## src/rtl/ex_alu_issue.sv

```systemverilog
// Execute-stage issue front end: decodes ALU control for the external alu, resolves
// branches from its Result/Zero, and buffers each outcome in a 2-entry head/skid buffer.
module ex_alu_issue #(
    parameter int DATA_WIDTH = 32,
    parameter int RD_WIDTH   = 5
) (
    input  logic                  clk,
    input  logic                  rst,
    input  logic                  Flush,
    input  logic                  InValid,
    output logic                  InReady,
    input  logic [1:0]            InALUOp,
    input  logic [2:0]            InFunct3,
    input  logic                  InFunct7b5,
    input  logic [DATA_WIDTH-1:0] InA,
    input  logic [DATA_WIDTH-1:0] InB,
    input  logic [RD_WIDTH-1:0]   InRd,
    output logic [DATA_WIDTH-1:0] A,
    output logic [DATA_WIDTH-1:0] B,
    output logic [3:0]            ALUCtl,
    input  logic [DATA_WIDTH-1:0] Result,
    input  logic                  Zero,
    output logic                  OutValid,
    input  logic                  OutReady,
    output logic [DATA_WIDTH-1:0] OutResult,
    output logic [RD_WIDTH-1:0]   OutRd,
    output logic                  OutTaken,
    output logic                  OutIllegal
);

    localparam logic [3:0] ALU_ADD     = 4'h0;
    localparam logic [3:0] ALU_SUB     = 4'h1;
    localparam logic [3:0] ALU_SLL     = 4'h2;
    localparam logic [3:0] ALU_SLT     = 4'h3;
    localparam logic [3:0] ALU_SLTU    = 4'h4;
    localparam logic [3:0] ALU_XOR     = 4'h5;
    localparam logic [3:0] ALU_SRL     = 4'h6;
    localparam logic [3:0] ALU_SRA     = 4'h7;
    localparam logic [3:0] ALU_OR      = 4'h8;
    localparam logic [3:0] ALU_AND     = 4'h9;
    localparam logic [3:0] ALU_ILLEGAL = 4'hF;

    logic                  is_branch;
    logic [3:0]            alu_ctl;
    logic                  new_illegal;
    logic                  new_taken;
    logic [RD_WIDTH-1:0]   new_rd;

    logic [1:0]            count;
    logic [1:0]            count_next;
    logic                  in_ready_q;
    logic                  accept;
    logic                  pop;
    logic                  load_head_new;

    logic [DATA_WIDTH-1:0] head_result, skid_result;
    logic [RD_WIDTH-1:0]   head_rd, skid_rd;
    logic                  head_taken, skid_taken;
    logic                  head_illegal, skid_illegal;

    assign A         = InA;
    assign B         = InB;
    assign ALUCtl    = alu_ctl;
    assign is_branch = (InALUOp == 2'b01);

    always_comb begin
        alu_ctl     = ALU_ADD;
        new_illegal = 1'b0;
        case (InALUOp)
            2'b00: alu_ctl = ALU_ADD;
            2'b01: begin
                case (InFunct3)
                    3'b000, 3'b001: alu_ctl = ALU_SUB;
                    3'b100, 3'b101: alu_ctl = ALU_SLT;
                    3'b110, 3'b111: alu_ctl = ALU_SLTU;
                    default: begin
                        alu_ctl     = ALU_ILLEGAL;
                        new_illegal = 1'b1;
                    end
                endcase
            end
            default: begin
                // R-type and I-type share the table; only R-type has SUB (no SUBI).
                case (InFunct3)
                    3'b000:  alu_ctl = (InALUOp == 2'b10 && InFunct7b5) ? ALU_SUB : ALU_ADD;
                    3'b001:  alu_ctl = ALU_SLL;
                    3'b010:  alu_ctl = ALU_SLT;
                    3'b011:  alu_ctl = ALU_SLTU;
                    3'b100:  alu_ctl = ALU_XOR;
                    3'b101:  alu_ctl = InFunct7b5 ? ALU_SRA : ALU_SRL;
                    3'b110:  alu_ctl = ALU_OR;
                    default: alu_ctl = ALU_AND;
                endcase
            end
        endcase
    end

    always_comb begin
        new_taken = 1'b0;
        if (is_branch) begin
            case (InFunct3)
                3'b000, 3'b101, 3'b111: new_taken = Zero;
                3'b001, 3'b100, 3'b110: new_taken = !Zero;
                default:                new_taken = 1'b0;
            endcase
        end
    end

    assign new_rd = (is_branch || new_illegal) ? '0 : InRd;

    // Handshake: a transfer happens on a rising edge where valid && ready are both high.
    // InReady is a register (count_next < 2), so it never depends on OutReady in the same cycle.
    assign InReady  = in_ready_q;
    assign accept   = InValid && in_ready_q;
    assign OutValid = (count != 2'd0);
    assign pop      = OutValid && OutReady;

    assign load_head_new = (count == 2'd0) || (count == 2'd1 && pop);

    always_comb begin
        count_next = count;
        if (Flush) begin
            count_next = 2'd0;
        end else begin
            case ({accept, pop})
                2'b10:   count_next = count + 2'd1;
                2'b01:   count_next = count - 2'd1;
                default: count_next = count;
            endcase
        end
    end

    always_ff @(posedge clk or posedge rst) begin
        if (rst) begin
            count        <= 2'd0;
            in_ready_q   <= 1'b1;
            head_result  <= '0;
            head_rd      <= '0;
            head_taken   <= 1'b0;
            head_illegal <= 1'b0;
            skid_result  <= '0;
            skid_rd      <= '0;
            skid_taken   <= 1'b0;
            skid_illegal <= 1'b0;
        end else begin
            count      <= count_next;
            in_ready_q <= (count_next != 2'd2);
            if (!Flush) begin
                if (accept && load_head_new) begin
                    head_result  <= Result;
                    head_rd      <= new_rd;
                    head_taken   <= new_taken;
                    head_illegal <= new_illegal;
                end else if (pop && count == 2'd2) begin
                    head_result  <= skid_result;
                    head_rd      <= skid_rd;
                    head_taken   <= skid_taken;
                    head_illegal <= skid_illegal;
                end
                if (accept && !load_head_new) begin
                    skid_result  <= Result;
                    skid_rd      <= new_rd;
                    skid_taken   <= new_taken;
                    skid_illegal <= new_illegal;
                end
            end
        end
    end

    // Data is left in place when the buffer empties; OutValid alone qualifies it.
    assign OutResult  = head_result;
    assign OutRd      = head_rd;
    assign OutTaken   = head_taken;
    assign OutIllegal = head_illegal;

endmodule

```

## config.mk

```make
export PLATFORM = ihp-sg13g2
export DESIGN_NAME = ex_alu_issue
export DESIGN_NICKNAME = d
export VERILOG_FILES = /design/src/rtl/ex_alu_issue.sv
export SDC_FILE = /design/constraint.sdc
export NUM_CORES = 1
export LEC_CHECK = 0
export BUFFER_PORTS_ARGS = -buffer_cell sg13g2_buf_4
export CAP_MARGIN = 20
export CORE_AREA = 18 18 144 147
export DETAILED_ROUTE_END_ITERATION = 12
export DIE_AREA = 0 0 162 165
export PLACE_DENSITY = 0.81
export SYNTH_ARGS = -nofsm -noshare
export SYNTH_HDL_FRONTEND = slang
export SYNTH_SLANG_ARGS = --single-unit
```

## constraint.sdc

```tcl
create_clock -name clk -period 2.2 [get_ports clk]
set_input_delay 0.22 -clock clk [delete_from_list [all_inputs] [get_ports clk]]
set_output_delay 0.22 -clock clk [all_outputs]
set_load 0.1 [all_outputs]
```

==> reports/results.tsv, run 1 <==
metric	value	unit
outcome	complete, but fails checks	
failing_checks	max-fanout violations	
grt-ovfl-total	0	
synth_area_leaders	dfrbpq_1 (54%), mux2_1 (9.8%), nor3_1 (8.3%)	
yosys_register_bits	81	
core_region_area	15700	µm²
clock-root-buffer	buf_4	
gr-usage-all-layers	7.37	%
timing.final.setup_violations	0	
final_period_minus_worst_setup_slack	1.50	ns
synth.avg_cell_area	17.3	µm²
hold_path_startpoint	Result[14]	
die-height	165	µm
startpoint_type	flop	
arrival	1.69	ns
globalplace.congestion	0.564	
netlist_instances	427	
synth_top_area_cell	dfrbpq_1	
path_buf_inv	3	
postSynthNetCount	540	
powerDensity	526	nW/µm²
share_clk_of_total_power	20.8	%
cell_internal_pwr	3.38	mW
cts-resized-gates	0	
place.port_buffers	93	
power.share.combinational	23.3	%
hold_bufs_at_cts	0	
worst_path_class_setup	reg2reg	
post_drt_wl_per_cell	28.5	µm
timing.rr.start	count[0]	
largest_family_of_logic_cells_by_synthesized_area	simple AND/OR/NAND/NOR gates	
drc	0	
cts_tree	done	
route.vias.total	3012	
timing.critical_path.mode_cell	buf_1	
max-vdd-ir-drop	0.00870	V
setup.worst_path.start	count[0]	
antenna_violations_before_repair	0	
slew_viol_final	0	
worst_path_largest_cell_delay	0.25	ns
antenna_left	0	
grt_setup_unrepaired	no	
first_iter_violations	145	
transition_time_at_the_pin_with_the_least_slew_margin	0.274	ns
post-route-cell-area	8750	µm²
synth-simple-area-share	23.4	%
die_width	162	µm
row_count	33	
fanout_violations	1	
die_area	26700	µm²
cts_inserted_buffers	17	
fin_cells	504	
crit_path_cell_trace	nor2b_2 > or4_1 > buf_1 > buf_1 > buf_1 > nor2_1 > nor3_1	
maxClockFrequency	0.667	GHz
clock-skew-final	0.00425	ns
post_synth_xor_area_fraction	0.392	%
crit_required	2.39	ns
global_route_wire_length_before_repair	22.2	mm
final-hold-violation-count	0	
maxCapViolations	0	
dominantRegCellSynth	dfrbpq_1	
area_growth_syn_to_layout	18.2	%
tapCellCount	0	
largest_net_degree_at_the_start_of_global_routing	17	
yosysSeqAreaShare	53.6	%
netlist_cell_types	29	
cellLeakagePower	502	nW
postCtsSetupRepairBufs	0	
final_min_period_over_clock_period	68.2	%
antennaDiodeCount	0	
swShare	26.5	%
yosys-mux-area-fraction	9.81	%
sum_of_routed_wire_length_over_all_layers	14.3	mm
power.sequential.fraction	55.9	%
setup.worst_path.end_class	flop	
placed_cells_incl_taps	472	
synth-compound-area-share	2.08	%
yosys_warnings	1	
via_per_inst	5.98	
cts.clk_slew.worst_paths	0.04	ns
ioPinCount	222	
clock_path_buffers	2	
final_net_count	604	
timing.max_slew.rel_slack	89.1	%
htree_num_levels	4	
clock_latency	0.33	ns
detailed_place_hpwl	11.6	mm
syn_area	7400	µm²
sw_pwr	1.22	mW
timing.critical_path.slowest_stage_cell	dfrbpq_1	
first_global_vias	3187	
post_place_instance_area	8270	µm²
post-route-util	55.8	%
timing.hold.worst.class	in2reg	
synthDominantCellAreaShare	53.6	%
finalPower	4.60	mW
setup_tns	0	ns
initial_core_util	47.2	%
crit_path_max_fanout	8	
cts.sinks	81	
critPathTopFamily	buffers and inverters	
detail_route.first_pass.iterations	4	
layout-drive-gt1-share	24.2	%
## registers in the layout, indices dropped and copies added (netlist names)
register and flops:
OutResult 32, OutIllegal 1, OutRd 5, count 2
InReady 1, skid_illegal 1, skid_result 32, skid_rd 5
OutTaken 1, skid_taken 1
## layer usage
metal / routed length, µm / track usage [%] / vias to the layer above
Metal5: 0 / 0 / -
Metal4: 272 / 0.260 / 0
Metal3: 6320 / 11.4 / 64
Metal2: 7750 / 18.7 / 1378
Metal1: - / - / 1570
## power by group through the flow
stage | combinational (mW) | sequential (mW) | clock, mW
finish | 1.07 | 2.57 | 0.959
global route | 1.13 | 2.60 | 1.04
CTS | 1.08 | 2.57 | 0.982
detailed placement | 1.08 | 2.59 | 0
global placement | 1.06 | 2.58 | 0
floorplan | 0.533 | 3.03 | 0
## synth_stat cells (all sizes together) (5+ instances only)
library cell and number:
nor2 83, nor3 77, buf 90, and2 8, mux2 40, nand2b 5, o21ai 6, nor2b 8
dfrbpq 81, a21oi 7, nand2 5
## final timing paths
kind / endpoint / slack [ns] / depth (start not counted)
setup / recovery: OutResult[10] / 0.70 / 7
min in group asynchronous: OutResult[9] / 0.20 / 2
setup reg to reg: OutResult[10] / 0.70 / 7
hold / removal: OutResult[14] / 0.08 / 3
max in group asynchronous: skid_result[22] / 1.47 / 4
hold reg to reg: OutResult[29] / 0.31 / 2
## worst register-to-register path: stages, from the launching register on
cell and delay [ns]:
dfrbpq_1 0.25, nor2b_2 0.19, or4_1 0.15, buf_1 0.18, buf_1 0.20, buf_1 0.20
nor2_1 0.06, nor3_1 0.13
## final cells by class
class                   count  area [µm²]
fillers                   824        6940
flip-flops and latches     81        3970
multi-input cells         254        2640
repair buffers            135        1650
clock buffers              17         392
clock inverters            15        81.6
inverters                   2        10.9
## placed cells by master (no fill, tap or decap), types with 7 or more instances in the layout
cell / instances
nor2b_1: 7
buf_1: 42
a21oi_1: 7
mux2_1: 40
dfrbpq_1: 81
inv_1: 17
nor3_2: 9
nor2_1: 83
buf_8: 16
buf_4: 94
and2_1: 8
nor3_1: 68
## through the flow
stage,hold WS (ns),setup WS [ns]
3_3_place_gp,0.301,0.812
5_1_grt,0.0492,0.588
2_1_floorplan,0.291,0.368
6_report,0.0808,0.700
3_5_place_dp,0.304,0.715
4_1_cts,0.0599,0.730
## cell families (layout without fill, tap and decap cells)
logic type                Yosys count  after routing
buffers and inverters              92            169
muxes                              40             40
xor gates and xnor gates            2              2
and+or+nand+nor                   196            196
DFF                                81             81
AOI/OAI and AO/OA                  16             16
No activity file was read; power rests on OpenSTA's default activity.
==> run 2, diff against run 1 <==
Settings changed: CORE_AREA 18 18 144 147 to 18 18 151 154, DIE_AREA 0 0 162 165 to 0 0 169 172, PLACE_DENSITY 0.81 to 0.77.
Clock period 2.2 ns to 1.37 ns, I/O delays scaled along.
==> reports/results.tsv, run 2 (synthesized netlist as in run 1, its figures left out) <==
metric	value	unit	change
die_area	29100	µm²	+8.7%
setup.worst_path.end_class	flop		
cellLeakagePower	596	nW	+19%
layout-drive-gt1-share	25.1	%	+0.93 points
final_period_minus_worst_setup_slack	1.21	ns	-0.289 ns
post_place_instance_area	8340	µm²	+0.83%
cts.sinks	81		unchanged
setup_tns	0	ns	unchanged
multi_input_area	2640	µm²	+0.14%
first_iter_violations	148		+2.1%
ff2ff_setup_slack	0.16	ns	-0.54 ns
detail_route.first_pass.iterations	4		unchanged
postCtsSetupRepairBufs	0		unchanged
final-seq-area	3970	µm²	unchanged
sum_of_routed_wire_length_over_all_layers	14.3	mm	about the same
tapCellCount	0		unchanged
cts_inserted_buffers	17		unchanged
via_per_inst	5.89		-1.5%
antenna_left	0		unchanged
ff2ff_path_depth	6		-1
post_drt_wl_per_cell	26.5	µm	-6.9%
maxClockFrequency	0.826	GHz	+24%
timing.hold.worst.class	in2reg		
route.layer.metal2.wl	7.39	mm	-4.7%
first_global_vias	3385		+6.2%
final-hold-violation-count	0		unchanged
powerDensity	797	nW/µm²	+51%
global_route_wire_length_before_repair	22.3	mm	+0.49%
cts_tree	done		
gr-usage-all-layers	6.82	%	-0.55 points
commonest_cells_after_routing_fill_and_taps_aside	buf_4 (95), nor2_1 (83), dfrbpq_1 (81)		
worst_setup_endpoint	skid_result[13]		
placement.setup.worst_slack	0.157	ns	-0.558 ns
detailed_place_hpwl	11.0	mm	-5.1%
final_min_period_over_clock_period	88.4	%	+20 points
largest_net_degree_at_the_start_of_global_routing	17		unchanged
globalplace.congestion	0.527		-6.6%
layout.cells.most_common	buf_4		
layout.filler_cells	912		+11%
cts.clk_slew.worst_paths	0.03	ns	about the same
fanout_violations	1		unchanged
die_width	169	µm	+4.3%
drc	0		unchanged
timing.rr.start	count[0]		
clock_latency	0.33	ns	about the same
route.vias.total	3184		+5.7%
postLayoutSetupSlackWorst	0.159	ns	-0.541 ns
max-vdd-ir-drop	0.00751	V	-14%
die-height	172	µm	+4.2%
timing.max_slew.rel_slack	90.9	%	+1.8 points
metal3WireLength	6.39	mm	+1.0%
r2r_end	skid_result[13]		
clock_path_buffers	2		unchanged
crit_path_max_fanout	8		unchanged
failing_checks	max-fanout violations		
crit_required	1.58	ns	-0.81 ns
transition_time_at_the_pin_with_the_least_slew_margin	0.228	ns	-0.0458 ns
clock-skew-final	0.00151	ns	-0.00274 ns
antenna_violations_before_repair	0		unchanged
routed-wl-metal4	561	µm	+110%
startpoint_type	flop		
htree_num_levels	4		unchanged
setup.worst_path.start	count[0]		
post-route-cell-area	9340	µm²	+6.8%
grt-ovfl-total	0		unchanged
timing.final.setup_violations	0		unchanged
arrival	1.42	ns	-0.27 ns
top_layer	Metal4		
maxCapViolations	0		unchanged
outcome	complete, but fails checks		
clock-root-buffer	buf_4		
final_net_count	641		+6.1%
grt_setup_unrepaired	no		
row_count	35		+6.1%
area_growth_syn_to_layout	26.2	%	
slew_viol_final	0		unchanged
antennaDiodeCount	0		unchanged
worst_path_class_setup	reg2reg		
ioPinCount	222		unchanged
place.port_buffers	93		unchanged
core_region_area	17500	µm²	+12%
initial_core_util	42.2	%	-4.9 points
==> run 2: area by class of cell <==
cell class | count | area share (%)
flip-flops and latches | 81 | 42.5
multi-input cells | 254 | 28.3
repair buffers | 172 | 24.0
clock buffers | 17 | 4.20
clock inverters | 15 | 0.874
inverters | 2 | 0.136
==> run 2: critical path, cell delays in order, from the launching register on <==
cell and delay (ns):
dfrbpq_1 0.24, nor2b_2 0.17, nor2_1 0.07, or3_1 0.16, buf_2 0.14, buf_2 0.16
mux2_1 0.16
==> run 2: worst min-delay path by stage <==
stage / end / cells after the start / from
finish: skid_result[22] / 2 / Result[22]
global route: skid_result[22] / 2 / Result[22]
CTS: skid_result[20] / 2 / Result[20]
detailed placement: A[17] / 0 / InA[17]
global placement: A[17] / 0 / InA[17]
floorplan: OutResult[0] / 2 / Result[0]
==> run 2: layer usage <==
layer	track usage, %	up-vias
Metal1	-	1646
Metal4	0.305	0
Metal3	11.0	90
Metal5	0	-
Metal2	16.7	1448
==> run 2: power breakdown <==
part	total (mW)	internal (mW)	switching, mW
combinational	1.78	0.654	1.13
sequential	4.12	3.92	0.203
clock	1.54	0.912	0.626
==> run 2: metrics by stage <==
step           power, mW  hold slack, ns  std cells  util [%]
2_1_floorplan       5.71           0.262        427         -
3_3_place_gp        5.85           0.274        477      47.6
3_5_place_dp        5.88           0.274        477      47.6
4_1_cts             7.50         0.00115        540      53.2
5_1_grt             7.72         0.00304        541      53.3
6_report            7.44          0.0233        541      53.3
==> run 2: repair_timing <==
action	CTS	global route
endpoints found under the hold margin	49	1
hold buffers	31	1
resized for setup	0	0
==> run 3, diff against run 2 <==
--- a/config.mk
+++ b/config.mk
@@ -6,4 +6,5 @@
 export NUM_CORES = 1
 export LEC_CHECK = 0
+export ABC_CLOCK_PERIOD_IN_PS = 1370
 export BUFFER_PORTS_ARGS = -buffer_cell sg13g2_buf_4
 export CAP_MARGIN = 20
@@ -11,4 +12,5 @@
 export DETAILED_ROUTE_END_ITERATION = 12
 export DIE_AREA = 0 0 169 172
+export GPL_ROUTABILITY_DRIVEN = 1
 export PLACE_DENSITY = 0.77
 export SYNTH_ARGS = -nofsm -noshare
==> constraint.sdc (replaced) <==
create_clock -name clk -period 1.37 [get_ports clk]
set_input_delay 0.137 -clock clk [delete_from_list [all_inputs] [get_ports clk]]
set_output_delay 0.137 -clock clk [all_outputs]
set_load 0.01 [all_outputs]
==> reports/results.tsv, run 3 (synthesized netlist as in run 1, its figures left out) <==
metric	value	unit	change
antennaDiodeCount	0		unchanged
fanout_violations	1		unchanged
max-vdd-ir-drop	0.00922	V	+23%
maxClockFrequency	0.814	GHz	-1.4%
clock-skew-final	0.00190	ns	+0.000392 ns
crit_required	1.56	ns	-0.02 ns
die_width	169	µm	unchanged
timing.hold.worst.class	in2reg		
slew_viol_final	0		unchanged
tapCellCount	0		unchanged
timing.rr.start	count[0]		
clock_latency	0.33	ns	about the same
post_drt_wl_per_cell	26.7	µm	+0.74%
ioPinCount	222		unchanged
clock-root-buffer	buf_4		
detail_route.first_pass.iterations	4		unchanged
sum_of_routed_wire_length_over_all_layers	14.6	mm	+1.7%
outcome	complete, but fails checks		
hold_path_startpoint	Result[20]		
antenna_violations_before_repair	0		unchanged
worst_path_class_setup	reg2reg		
worst_setup_endpoint	OutResult[18]		
final_min_period_over_clock_period	89.6	%	+1.3 points
crit_path_max_fanout	7		-1
final_period_minus_worst_setup_slack	1.23	ns	+0.0172 ns
drc	0		unchanged
globalplace.congestion	0.535		+1.6%
first_iter_violations	137		-7.4%
grt-ovfl-total	0		unchanged
cellLeakagePower	586	nW	-1.8%
layout-drive-gt1-share	24.4	%	-0.78 points
gr-usage-all-layers	6.98	%	+0.16 points
arrival	1.41	ns	about the same
detailed_place_hpwl	11.4	mm	+3.3%
transition_time_at_the_pin_with_the_least_slew_margin	0.231	ns	+0.00307 ns
placement.setup.worst_slack	0.163	ns	+0.00561 ns
commonest_cells_after_routing_fill_and_taps_aside	buf_4 (95), nor2_1 (83), dfrbpq_1 (81)		
powerDensity	714	nW/µm²	-10%
global_route_wire_length_before_repair	22.9	mm	+2.6%
postLayoutSetupSlackWorst	0.142	ns	-0.0172 ns
setup.worst_path.end_class	flop		
layout.filler_cells	951		+4.3%
die_area	29100	µm²	unchanged
layout.cells.most_common	buf_4		
timing.final.setup_violations	0		unchanged
timing.max_slew.rel_slack	90.8	%	-0.12 points
initial_core_util	42.2	%	unchanged
setup_tns	0	ns	unchanged
maxCapViolations	0		unchanged
finalPower	6.69	mW	-10%
first_global_vias	3474		+2.6%
via_per_inst	5.77		-2.0%
r2r_end	OutResult[18]		
ff2ff_path_depth	6		unchanged
clock_path_buffers	2		unchanged
cts.sinks	81		unchanged
ff2ff_setup_slack	0.14	ns	-0.02 ns
htree_num_levels	4		unchanged
fin_cells	546		+0.92%
row_count	35		unchanged
final_net_count	646		+0.78%
setup.worst_path.start	count[0]		
largest_net_degree_at_the_start_of_global_routing	17		unchanged
core_region_area	17500	µm²	unchanged
die-height	172	µm	unchanged
place.port_buffers	93		unchanged
failing_checks	max-fanout violations		
area_growth_syn_to_layout	26.7	%	
startpoint_type	flop		
antenna_left	0		unchanged
grt_setup_unrepaired	no		
cts.clk_slew.worst_paths	0.03	ns	about the same
placed_cells_incl_taps	483		+1.3%
final-hold-violation-count	0		unchanged
route.vias.total	3148		-1.1%
cts_tree	done		
cts_inserted_buffers	17		unchanged
==> run 3: cell count changes in the layout (fill, tap and decap cells not counted) <==
cell | before | now
buf_1 | 35 | 43
buf_2 | 11 | 8
buf_8 | 16 | 17
dlygate4sd3_1 | 32 | 31
nor2b_1 | 6 | 7
nor2b_2 | 2 | 1
==> run 3: how the worst min path moves through the flow <==
stage                            to  slack (ns)  depth (start not counted)
detailed placement            A[17]        0.27                          0
finish              skid_result[20]        0.02                          2
CTS                  skid_result[2]       0.008                          2
global route        skid_result[20]       0.002                          2
global placement              A[17]        0.27                          0
floorplan              OutResult[0]        0.26                          2
==> run 3: cell type report <==
type	instances	area (µm²)	share of cell area, %
Sequential cell	81	3970	42.3
Multi-Input combinational cell	254	2640	28.2
Timing Repair Buffer	177	2280	24.3
Clock buffer	17	392	4.18
Clock inverter	15	81.6	0.871
Inverter	2	12.7	0.136
==> run 3: timing repair <==
item	CTS	global route
hold buffers	30	1
resized for setup	0	0
setup buffers	0	0
endpoints found under the hold margin	42	1
==> run 3: report_power, final <==
| part | total (mW) | internal [mW] | switching (mW) |
|---|---|---|---|
| combinational | 1.01 | 0.638 | 0.371 |
| sequential | 4.13 | 3.92 | 0.212 |
| clock | 1.55 | 0.912 | 0.639 |
| total | 6.69 | 5.47 | 1.22 |
==> run 3: through the flow <==
step                      util (%)  hold slack, ns  cell area (µm²)
final                         53.5          0.0237             9370
after global routing          53.5         0.00197             9370
after CTS                     53.4         0.00839             9360
after detailed placement      47.9           0.274             8390
after global placement        47.9           0.274             8390
after floorplan                  -           0.262             7400
==> run 3: per-layer routing <==
metal / track usage, % / vias to the layer above / wire [µm]
Metal5: 0 / - / 0
Metal4: 0.321 / 0 / 259
Metal3: 11.0 / 54 / 6490
Metal2: 17.5 / 1440 / 7830
Metal1: - / 1654 / -
==> run 3: critical path, cell delays in order, from the launching register on <==
cell and delay (ns):
dfrbpq_1 0.22, nand3b_1 0.20, nor2_1 0.13, buf_1 0.17
buf_1 0.19, nor3_1 0.06, nor3_1 0.11
